$ cat config.mk
export PLATFORM = asap7
export DESIGN_NAME = posit_window_serializer
export DESIGN_NICKNAME = d
export VERILOG_FILES = /design/src/rtl/posit_window_serializer.sv
export SDC_FILE = /design/constraint.sdc
export NUM_CORES = 1
export LEC_CHECK = 0
export BUFFER_PORTS_ARGS = -buffer_cell BUFx3_ASAP7_75t_R
export CAP_MARGIN = 20
export CORE_MARGIN = 1
export CORE_UTILIZATION = 58
export CORNER = BC
export CTS_BUF_LIST = BUFx4_ASAP7_75t_R
export DETAILED_ROUTE_END_ITERATION = 8
export GPL_ROUTABILITY_DRIVEN = 0
export PLACE_DENSITY_LB_ADDON = 0.25
export SLEW_MARGIN = 10
export SYNTH_ARGS = -nofsm -noshare
export SYNTH_HDL_FRONTEND = slang
export SYNTH_SLANG_ARGS = --single-unit
$ cat constraint.sdc
# times in ps, capacitances in fF
create_clock -name clk -period 240 [get_ports clk]
set_input_delay 48 -clock clk [delete_from_list [all_inputs] [get_ports clk]]
set_output_delay 48 -clock clk [all_outputs]
set_load 2 [all_outputs]
$ cat src/rtl/posit_window_serializer.sv
// Captures one parallel layer result of NB_POSITS posits and replays it as a
// serial rts/rtr/sow/eow window, accepting the next result on the final beat.
module posit_window_serializer #(
   parameter int POSIT_WIDTH = 4,
   parameter int NB_POSITS   = 16
) (
   input  logic                              clk,
   input  logic                              rst,
   input  logic                              rts_i,
   output logic                              rtr_o,
   input  logic [NB_POSITS*POSIT_WIDTH-1:0]  posits_i,
   input  logic                              rtr_i,
   output logic                              rts_o,
   output logic                              sow_o,
   output logic                              eow_o,
   output logic [POSIT_WIDTH-1:0]            posit_o
);

   localparam int IDX_W = (NB_POSITS > 1) ? $clog2(NB_POSITS) : 1;
   localparam logic [IDX_W-1:0] LAST_IDX = IDX_W'(NB_POSITS - 1);

   typedef enum logic {IDLE = 1'b0, STREAM = 1'b1} state_t;

   state_t                   state_reg, state_next;
   logic [IDX_W-1:0]         index_reg, index_next;
   logic [POSIT_WIDTH-1:0]   bank_reg  [NB_POSITS];
   logic [POSIT_WIDTH-1:0]   posits_in [NB_POSITS];
   logic [POSIT_WIDTH-1:0]   bank_sel;
   logic                     last_beat;
   logic                     load;

   genvar gi;
   generate
      for (gi = 0; gi < NB_POSITS; gi++) begin : g_unpack
         assign posits_in[gi] = posits_i[gi*POSIT_WIDTH +: POSIT_WIDTH];
      end
      if (NB_POSITS == 1) begin : g_sel_single
         assign bank_sel = bank_reg[0];
      end else begin : g_sel_multi
         assign bank_sel = bank_reg[index_reg];
      end
   endgenerate

   assign last_beat = (index_reg == LAST_IDX);
   assign load      = rts_i & rtr_o;

   always_ff @(posedge clk or posedge rst) begin
      if (rst) begin
         state_reg <= IDLE;
         index_reg <= '0;
         for (int k = 0; k < NB_POSITS; k++) begin
            bank_reg[k] <= '0;
         end
      end else begin
         state_reg <= state_next;
         index_reg <= index_next;
         // rtr_o gates load, so the bank only changes when idle or on the last beat
         if (load) begin
            bank_reg <= posits_in;
         end
      end
   end

   always_comb begin
      state_next = state_reg;
      index_next = index_reg;
      case (state_reg)
         IDLE: begin
            if (load) begin
               state_next = STREAM;
               index_next = '0;
            end
         end
         STREAM: begin
            if (rtr_i) begin
               if (last_beat) begin
                  index_next = '0;
                  state_next = load ? STREAM : IDLE;
               end else begin
                  index_next = index_reg + IDX_W'(1);
               end
            end
         end
         default: begin
            state_next = IDLE;
            index_next = '0;
         end
      endcase
   end

   always_comb begin
      rts_o   = (state_reg == STREAM);
      sow_o   = (state_reg == STREAM) && (index_reg == '0);
      eow_o   = (state_reg == STREAM) && last_beat;
      posit_o = (state_reg == STREAM) ? bank_sel : '0;
      // Mealy ready: the final beat frees the bank in the same cycle it drains
      rtr_o   = (state_reg == IDLE) || ((state_reg == STREAM) && last_beat && rtr_i);
   end

endmodule

==> reports/results.txt, run 1 <==
post-detailed-placement half-perimeter wirelength: 749 um
ratio of cells with drive above 1 in the final layout: 53.1%
number of DRC markers after the initial detailed-route iteration: 100
dominant cells by area after synthesis: DFFASRHQNx1_ASAP7_75t_R (49%), OA21x2_ASAP7_75t_R (12%), NAND2x1_ASAP7_75t_R (11%), AO21x1_ASAP7_75t_R (5.9%), AND2x2_ASAP7_75t_R (5.4%)
total core area: 89.8 sq um
vias post-DR: 3,828
Area growth, synth to finish: 33.7%
relative max-transition margin: 67.2%
number of rows created at floorplan: 35
via count of the first global-routing pass: 3,504
TritonCTS clock tree: built
max-cap violation count: 0
top fanout value on the critical path: 5
post-synthesis instance area: 53.1 sq um
Synth top area share: 49.2%
Chip Height: 11.6 um
pin count of the biggest net entering global routing: 34
internal power consumption: 0.00167 W
Tmin final: 279 ps
Yosys warning total: 1
clock tree root driver cell: BUFx4_ASAP7_75t_R
total power: 0.00255 W
die extent in x: 11.6 um
portion of total power attributed to combinational logic: 52.6%
kind of capture point of the worst setup path: primary output
number of buffers between clock root and the deepest sink: 2
number of clock sinks: 69
Critical Setup Path Class: reg2out
Netlist cell types: 28
drt drc: 0
Min-Delay Path Class: in2reg
Die Footprint: 134 sq um
clock buffers created by TritonCTS: 9
total leakage power: 45.5 nW
fraction of power consumed by sequential logic: 36.9%
Avg Cell Area, Syn: 0.157 sq um
final critical-path setup slack: -39.3 ps
count of state elements after synthesis: 69
Final period util: 116%
number of hold-slack violations in the final timing report: 0
Worst-path clk slew: 19 ps
first-pass GRT wire length: 1.63 mm
CTS H-Tree Depth: 3
power density over the cells: 35,900 mW/mm^2
Vias/cell: 6.47
violated checks: negative setup slack
aggregate global-route resource usage: 9.44%
proportion of synthesized chip area in sequential cells: 49.2%
total wire length after detailed routing: 1.15 mm
required time worst endpoint: 192 ps
max FFs per register: 64
share of the core filled with cells in the final layout: 79.1%
remaining global-route overflow: 0
Tightest Pin Transition: 105 ps
final antenna diode count: 0
Max Clk Rate: 3580 MHz
switching power: 0.000884 W
initial standard-cell utilization of the core: 59.2%
cell count after synthesis: 338
result of the run: complete, but fails checks
Setup violations, final: 56
worst skew pair latency: 46 ps
sw frac: 34.6%
count of TritonRoute iterations in the first routing pass: 4
start point of the worst min-delay path: posits_i[26]
worst ir drop on vdd: 11,900 uV
count of pins on the block boundary: 76
biggest area consumer among synthesized cells: DFFASRHQNx1_ASAP7_75t_R
CP startpoint kind: flip-flop
Layout Skew: 2.95 ps
FF-to-FF Start: index_reg[0]$_DFFE_PP0P_
antenna-violating nets left: 0
arrival time worst endpoint: 231 ps
launch point of the worst path: index_reg[0]$_DFFE_PP0P_
setup repair after global routing missed its margin: true
average wire per cell in the routed design: 1.94 um
part of the power in the clock network: 10.5%
IO buf count: 75
number of slew-limit violations in the final report: 0
nets@finish: 585
## kinds of logic (layout without fill, tap and decap cells)
kind of cell	Yosys count	after routing	synth area share [%]
buffers and inverters	30	146	7.05
and+or+nand+nor	112	112	18.6
other	1	69	0.0823
AOI/OAI and AO/OA	123	123	24.1
xor gates and xnor gates	3	3	0.906
DFF	69	69	49.2
## power by group through the flow
stage	Combinational, W	Clock [W]	Sequential, W
2_1_floorplan	0.00102	0	0.000889
3_3_place_gp	0.00114	0	0.000923
3_5_place_dp	0.00115	0	0.000924
4_1_cts	0.00121	0.000267	0.000910
5_1_grt	0.00138	0.000283	0.000952
6_report	0.00134	0.000269	0.000941
## cell usage after synthesis, drive strengths merged
| library cell | instances |
|---|---|
| OA21 | 65 |
| TIEHI | 1 |
| NAND2 | 67 |
| DFFASRHQN | 69 |
| OR3 | 2 |
| AND3 | 2 |
| OAI22 | 4 |
| AND4 | 1 |
| AND2 | 33 |
| OR4 | 1 |
| INV | 6 |
| OAI21 | 3 |
| XNOR2 | 3 |
| BUF | 24 |
| AO22 | 4 |
| AO21 | 36 |
| OR2 | 3 |
| AO32 | 1 |
| AO221 | 6 |
| AO222 | 2 |
| NOR2 | 3 |
| OA211 | 2 |
## worst max-delay path, stage by stage, from the launching register on
cell and delay (ps):
DFFASRHQNx1_ASAP7_75t_R 48, BUFx3_ASAP7_75t_R 21, BUFx6f_ASAP7_75t_R 14, AND2x2_ASAP7_75t_R 15, AO21x1_ASAP7_75t_R 15, AO22x1_ASAP7_75t_R 20
AO221x1_ASAP7_75t_R 24, OAI22x1_ASAP7_75t_R 11, BUFx3_ASAP7_75t_R 16
## path summary, 6_finish.rpt
path                       slack (ps)  cells after the start                       end
hold reg to reg                    48                      2  bank_reg[63]$_DFFE_PP0P_
min in group asynchronous          18                      2  bank_reg[22]$_DFFE_PP0P_
setup reg to reg                  -15                     12  bank_reg[32]$_DFFE_PP0P_
max in group asynchronous         153                      3  bank_reg[55]$_DFFE_PP0P_
hold / removal                     12                      2  bank_reg[38]$_DFFE_PP0P_
setup / recovery                  -39                      8                posit_o[2]
## metal layers
layer / global-route usage [%] / wire length (um) / vias up
M1: - / - / 1436
M2: 20.9 / 366 / 2062
M3: 19.1 / 597 / 277
M4: 2.94 / 129 / 53
M5: 3.63 / 52 / 0
M6: 0 / 0 / 0
M7: 0 / 0 / -
## cells in the final DEF (no fill, tap or decap)
cell type / count
BUFx2_ASAP7_75t_R: 2
OR3x1_ASAP7_75t_R: 2
AO222x2_ASAP7_75t_R: 2
AO22x1_ASAP7_75t_R: 4
OR2x2_ASAP7_75t_R: 3
BUFx4_ASAP7_75t_R: 11
AND4x1_ASAP7_75t_R: 1
INVx5_ASAP7_75t_R: 1
INVx1_ASAP7_75t_R: 4
DFFASRHQNx1_ASAP7_75t_R: 69
BUFx3_ASAP7_75t_R: 92
NAND2x2_ASAP7_75t_R: 27
AND3x1_ASAP7_75t_R: 2
NOR2x1_ASAP7_75t_R: 3
AO32x1_ASAP7_75t_R: 1
INVx4_ASAP7_75t_R: 1
XNOR2x2_ASAP7_75t_R: 3
INVx3_ASAP7_75t_R: 2
OA21x2_ASAP7_75t_R: 65
OAI21x1_ASAP7_75t_R: 3
AO21x1_ASAP7_75t_R: 36
OA211x2_ASAP7_75t_R: 2
INVx2_ASAP7_75t_R: 5
BUFx6f_ASAP7_75t_R: 19
OR4x1_ASAP7_75t_R: 1
TIEHIx1_ASAP7_75t_R: 69
BUFx12f_ASAP7_75t_R: 8
NAND2x1_ASAP7_75t_R: 40
OAI22x1_ASAP7_75t_R: 4
AND2x2_ASAP7_75t_R: 33
BUFx4f_ASAP7_75t_R: 1
AO221x1_ASAP7_75t_R: 6
## repair_timing
action                                  4_1_cts  5_1_grt
gates resized for setup                      10       68
endpoints found under the setup margin        5       64
gates cloned                                  3       10
setup buffers                                 6       15
pin swaps                                     2        5
hold buffers                                  0        0
hold endpoints to repair                      0        0
## final cells by class
cell class | instances | area [sq um]
Sequential cell | 69 | 26.2
Multi-Input combinational cell | 238 | 24.7
Fill cell | 408 | 18.8
Timing Repair Buffer | 124 | 13.4
Tie cell | 69 | 3.02
Tap cell | 70 | 2.04
Clock buffer | 9 | 0.919
Clock inverter | 7 | 0.510
Inverter | 6 | 0.292
## through the flow
step / setup slack [ps] / TNS (ps) / hold WS [ps] / area, sq um / std cells
after floorplan: 22.5 / 0 / 45.5 / 56.1 / 406
after global placement: 14.0 / 0 / 47.1 / 63.0 / 543
after detailed placement: 11.8 / 0 / 47.3 / 63.0 / 543
after CTS: -34.5 / -139 / 11.6 / 65.4 / 568
after global routing: -44.2 / -922 / 10.0 / 71.0 / 592
final: -39.3 / -538 / 11.7 / 71.0 / 592
(Power assumes the default switching activity.)
==> run 2: changes to the inputs <==
--- a/config.mk
+++ b/config.mk
@@ -7,7 +7,7 @@
 export LEC_CHECK = 0
 export BUFFER_PORTS_ARGS = -buffer_cell BUFx3_ASAP7_75t_R
 export CAP_MARGIN = 20
-export CORE_MARGIN = 1
+export CORE_MARGIN = 0.75
 export CORE_UTILIZATION = 58
 export CORNER = BC
 export CTS_BUF_LIST = BUFx4_ASAP7_75t_R
==> run 2 against run 1 <==
The flow still finishes with violations (negative setup slack). First-iteration DRC count decreased by 46%. Final cell count decreased by 4.6%. Non-clock buffer count decreased by 27. Total power decreased by 6.1%. Clock skew increased by 0.083 ps. Clock power about the same. Register-to-register slack improved by 13 ps. Worst hold slack got worse by 1.3 ps. Count of clock-buffer cells in the layout increased by 2. Largest power group unchanged.
==> reports/results.txt, run 2 (same netlist as run 1, synthesis figures left out) <==
antenna-violating nets left: 0
Area growth, synth to finish: 23.3%
violated checks: negative setup slack
result of the run: complete, but fails checks
remaining global-route overflow: 0
number of buffers between clock root and the deepest sink: 2
clock tree root driver cell: BUFx4_ASAP7_75t_R
drt drc: 0
Tightest Pin Transition: 65.2 ps
Vias/cell: 6.54
kind of capture point of the worst setup path: primary output
Setup violations, final: 19
total core area: 90.3 sq um
max FFs per register: 64
average wire per cell in the routed design: 1.79 um
Min-Delay Path Class: in2async
Final period util: 113%
IO buf count: 75
first-pass GRT wire length: 1.65 mm
setup repair after global routing missed its margin: true
Die Footprint: 123 sq um
setup TNS: -141 ps
total wire length after detailed routing: 1.01 mm
most used cells in the layout excluding fill and tap cells: BUFx3_ASAP7_75t_R (82), DFFASRHQNx1_ASAP7_75t_R (69), TIEHIx1_ASAP7_75t_R (69), NAND2x1_ASAP7_75t_R (66), OA21x2_ASAP7_75t_R (65)
number of DRC markers after the initial detailed-route iteration: 54
FF-to-FF Start: index_reg[0]$_DFFE_PP0P_
initial standard-cell utilization of the core: 58.8%
total leakage power: 35.6 nW
TritonCTS clock tree: built
number of slew-limit violations in the final report: 0
Layout Skew: 3.03 ps
via count of the first global-routing pass: 3,541
top fanout value on the critical path: 16
power density over the cells: 36,600 mW/mm^2
nets@finish: 558
number of rows created at floorplan: 35
Critical Setup Path Class: reg2out
Critical R2R Capture: bank_reg[17]$_DFFE_PP0P_
Worst-path clk slew: 18 ps
Chip Height: 11.1 um
vias post-DR: 3,697
worst skew pair latency: 46 ps
pin count of the biggest net entering global routing: 36
die extent in x: 11.1 um
clock buffers created by TritonCTS: 9
count of pins on the block boundary: 76
quantity of hold-fixing buffers added after cts: 0
worst-case register-to-register setup slack: -2 ps
CP startpoint kind: flip-flop
relative max-transition margin: 79.6%
post-detailed-placement half-perimeter wirelength: 724 um
max-cap violation count: 0
aggregate global-route resource usage: 10.4%
worst ir drop on vdd: 13,300 uV
Tmin final: 272 ps
Max Clk Rate: 3670 MHz
final critical-path setup slack: -32.2 ps
number of clock sinks: 69
number of hold-slack violations in the final timing report: 0
ratio of cells with drive above 1 in the final layout: 45.5%
CTS H-Tree Depth: 3
share of the core filled with cells in the final layout: 72.5%
count of TritonRoute iterations in the first routing pass: 4
arrival time worst endpoint: 224 ps
depth of the most critical reg-to-reg path: 10
final antenna diode count: 0
commonest non-fill, non-tap cell in the layout: BUFx3_ASAP7_75t_R
required time worst endpoint: 192 ps
[run 2: stage by stage]
step	std cells	power (W)	hold WS (ps)	cell area, sq um	setup slack [ps]
6_report	565	0.00240	10.5	65.5	-32.2
5_1_grt	565	0.00247	10.5	65.5	-35.9
4_1_cts	562	0.00237	10.8	64.9	-29.3
3_5_place_dp	541	0.00206	47.4	62.8	12.2
3_3_place_gp	541	0.00205	47.1	62.8	13.9
2_1_floorplan	406	0.00191	45.5	56.1	22.5
[run 2: report_power, final]
part	internal (W)	total, W	switching [W]	leakage (nW)
clock network	0.000117	0.000271	0.000153	1.05
logic	0.000722	0.00121	0.000492	26.0
registers	0.000748	0.000912	0.000164	8.56
[run 2: area by class of cell]
cell class	count	area [sq um]
multi-input cells	238	23.2
inverters	6	0.306
clock inverters	5	0.335
flip-flops and latches	69	26.2
repair buffers	97	9.33
tie cells	69	3.02
clock buffers	11	1.12
well taps	70	2.04
fillers	485	24.8
[run 2: worst max-delay path: stages, from the launching register on]
cell and delay [ps]:
DFFASRHQNx1_ASAP7_75t_R 44, BUFx6f_ASAP7_75t_R 18, BUFx3_ASAP7_75t_R 23, AND2x2_ASAP7_75t_R 21, AO21x1_ASAP7_75t_R 15, AO221x1_ASAP7_75t_R 24
OAI22x1_ASAP7_75t_R 12, BUFx3_ASAP7_75t_R 16
[run 2: how the worst max path moves through the flow]
stage,from,to,slack [ps],cells past startpoint
finish,index_reg[0]$_DFFE_PP0P_,posit_o[1],-32,7
global route,index_reg[0]$_DFFE_PP0P_,posit_o[1],-36,8
CTS,index_reg[0]$_DFFE_PP0P_,posit_o[1],-29,8
detailed placement,index_reg[0]$_DFFE_PP0P_,posit_o[1],12,7
global placement,index_reg[0]$_DFFE_PP0P_,posit_o[1],14,7
floorplan,index_reg[0]$_DFFE_PP0P_,posit_o[2],22,7
[run 2: timing repair]
item	CTS	global route
pin swaps	0	3
gates resized for setup	9	6
endpoints found under the setup margin	4	5
setup buffers	1	3
gates cloned	4	0
[run 2: routing by layer]
metal	up-vias	track usage, %	wire (um)
M7	-	0	0
M6	0	0	0
M5	0	3.59	38
M4	54	2.60	100
M3	269	21.0	521
M2	1992	24.1	352
M1	1382	-	-
==> run 3: changes to the inputs <==
--- a/config.mk
+++ b/config.mk
@@ -8,9 +8,9 @@
 export BUFFER_PORTS_ARGS = -buffer_cell BUFx3_ASAP7_75t_R
 export CAP_MARGIN = 20
 export CORE_MARGIN = 0.75
-export CORE_UTILIZATION = 58
+export CORE_UTILIZATION = 57
 export CORNER = BC
-export CTS_BUF_LIST = BUFx4_ASAP7_75t_R
+export CTS_BUF_LIST = BUFx16f_ASAP7_75t_R
 export DETAILED_ROUTE_END_ITERATION = 8
 export GPL_ROUTABILITY_DRIVEN = 0
 export PLACE_DENSITY_LB_ADDON = 0.25
==> run 3 against run 2 <==
The flow still finishes with violations (negative setup slack). Total power rose by 13%. Worst setup slack improved by 7.5 ps. Count of clock-buffer cells in the layout fell by 2. Critical path depth rose by 1. Sequential share of layout area fell by 1.5 points. Largest cell class unchanged. Highest routed layer unchanged.
==> reports/results.txt, run 3 (same netlist as run 1, synthesis figures left out) <==
total core area: 90.8 sq um
switching power: 0.000859 W
portion of total power attributed to combinational logic: 45.8%
sw frac: 31.8%
relative max-transition margin: 70.2%
ratio of cells with drive above 1 in the final layout: 46.0%
arrival time worst endpoint: 217 ps
quantity of hold-fixing buffers added after cts: 0
Area growth, synth to finish: 27.9%
top fanout value on the critical path: 8
Layout Skew: 3.77 ps
number of DRC markers after the initial detailed-route iteration: 120
number of buffers between clock root and the deepest sink: 2
TritonCTS clock tree: built
number of rows created at floorplan: 35
initial standard-cell utilization of the core: 58.5%
Setup violations, final: 4
die extent in x: 11.2 um
fraction of power consumed by sequential logic: 34.0%
final critical-path setup slack: -24.7 ps
depth of the most critical reg-to-reg path: 8
nets@finish: 567
antenna-violating nets left: 0
Max Clk Rate: 3780 MHz
Vias/cell: 6.49
worst-case register-to-register setup slack: 13 ps
Tmin final: 265 ps
max FFs per register: 64
first-pass GRT wire length: 1.65 mm
Critical path destination: posit_o[1]
kind of capture point of the worst setup path: primary output
pin count of the biggest net entering global routing: 54
count of pins on the block boundary: 76
Critical R2R Capture: bank_reg[43]$_DFFE_PP0P_
clock buffers created by TritonCTS: 9
power density over the cells: 39,800 mW/mm^2
Chip Height: 11.2 um
Final period util: 110%
Worst-path clk slew: 8 ps
Die Footprint: 124 sq um
CTS H-Tree Depth: 3
pre-CTS setup slack: 12.6 ps
clock tree root driver cell: BUFx16f_ASAP7_75t_R
setup repair after global routing missed its margin: true
vias post-DR: 3,727
count of TritonRoute iterations in the first routing pass: 4
total leakage power: 38.4 nW
commonest non-fill, non-tap cell in the layout: BUFx3_ASAP7_75t_R
Filler cells: 449
count of placed standard cells in the final layout, fillers left out: 574
Tightest Pin Transition: 95.4 ps
total instance count after detailed placement: 547
worst ir drop on vdd: 12,400 uV
max-cap violation count: 0
final antenna diode count: 0
Critical Setup Path Class: reg2out
number of slew-limit violations in the final report: 0
violated checks: negative setup slack
result of the run: complete, but fails checks
total wire length after detailed routing: 1.01 mm
worst hold margin: 19.8 ps
drt drc: 0
internal power consumption: 0.00184 W
post-detailed-placement half-perimeter wirelength: 735 um
via count of the first global-routing pass: 3,592
IO buf count: 75
most used cells in the layout excluding fill and tap cells: BUFx3_ASAP7_75t_R (91), DFFASRHQNx1_ASAP7_75t_R (69), TIEHIx1_ASAP7_75t_R (69), NAND2x1_ASAP7_75t_R (66), OA21x2_ASAP7_75t_R (65)
FF-to-FF Start: index_reg[0]$_DFFE_PP0P_
Min-Delay Path Class: in2async
aggregate global-route resource usage: 10.5%
required time worst endpoint: 192 ps
number of hold-slack violations in the final timing report: 0
remaining global-route overflow: 0
CP startpoint kind: flip-flop
worst skew pair latency: 38 ps
setup TNS: -84.2 ps
number of clock sinks: 69
part of the power in the clock network: 20.2%
launch point of the worst path: index_reg[0]$_DFFE_PP0P_
average wire per cell in the routed design: 1.76 um
[run 3: worst max-delay path, cell delays in order, from the launching register on]
cell and delay [ps]:
DFFASRHQNx1_ASAP7_75t_R 42, BUFx3_ASAP7_75t_R 20, BUFx6f_ASAP7_75t_R 15, AND2x2_ASAP7_75t_R 15
AO21x1_ASAP7_75t_R 15, AO22x1_ASAP7_75t_R 18, AO221x1_ASAP7_75t_R 24, OAI22x1_ASAP7_75t_R 12
BUFx3_ASAP7_75t_R 17
[run 3: timing repair]
action	in CTS	in global routing
setup buffers	5	5
pin swaps	0	3
cloned	1	2
resized for setup	9	6
endpoints found under the hold margin	0	0
setup endpoints to repair	4	64
[run 3: worst min path at each step]
| stage | startpoint | to | slack (ps) | cells after the start |
|---|---|---|---|---|
| after floorplan | bank_reg[32]$_DFFE_PP0P_ | bank_reg[32]$_DFFE_PP0P_ | 46 | 2 |
| after global placement | bank_reg[8]$_DFFE_PP0P_ | bank_reg[8]$_DFFE_PP0P_ | 47 | 2 |
| after detailed placement | bank_reg[12]$_DFFE_PP0P_ | bank_reg[12]$_DFFE_PP0P_ | 47 | 2 |
| after CTS | rst | bank_reg[12]$_DFFE_PP0P_ | 20 | 2 |
| after global routing | rst | bank_reg[8]$_DFFE_PP0P_ | 20 | 2 |
| final | rst | bank_reg[8]$_DFFE_PP0P_ | 20 | 2 |
[run 3: routing by layer]
layer | up-vias | wire length (um) | GRT usage, %
M1 | 1400 | - | -
M2 | 2022 | 356 | 24.1
M3 | 254 | 517 | 21.0
M4 | 51 | 96 | 3.04
M5 | 0 | 42 | 3.26
M6 | 0 | 0 | 0
M7 | - | 0 | 0
[run 3: area by class of cell]
| type | count | area [sq um] | area share [%] |
|---|---|---|---|
| tap | 70 | 2.04 | 3.00 |
| tie | 69 | 3.02 | 4.44 |
| sequential | 69 | 26.2 | 38.5 |
| clock buffer | 9 | 2.89 | 4.25 |
| inverter | 6 | 0.335 | 0.493 |
| multi-input combinational | 238 | 23.2 | 34.1 |
| clock inverter | 7 | 0.423 | 0.622 |
| timing repair buffer | 106 | 9.93 | 14.6 |
[run 3: per-stage QoR]
step	utilization, %	cell area, sq um	total power (W)
final	74.8	68.0	0.00270
after global routing	74.8	68.0	0.00278
after global placement	69.7	63.4	0.00206
after detailed placement	69.7	63.4	0.00208
after floorplan	-	56.1	0.00191
after CTS	74.3	67.4	0.00267
[run 3: power groups by stage]
stage	Clock [W]	Sequential [W]	Combinational [W]
floorplan	0	0.000889	0.00102
global placement	0	0.000923	0.00114
detailed placement	0	0.000924	0.00115
CTS	0.000546	0.000917	0.00121
global route	0.000561	0.000929	0.00129
finish	0.000546	0.000919	0.00124
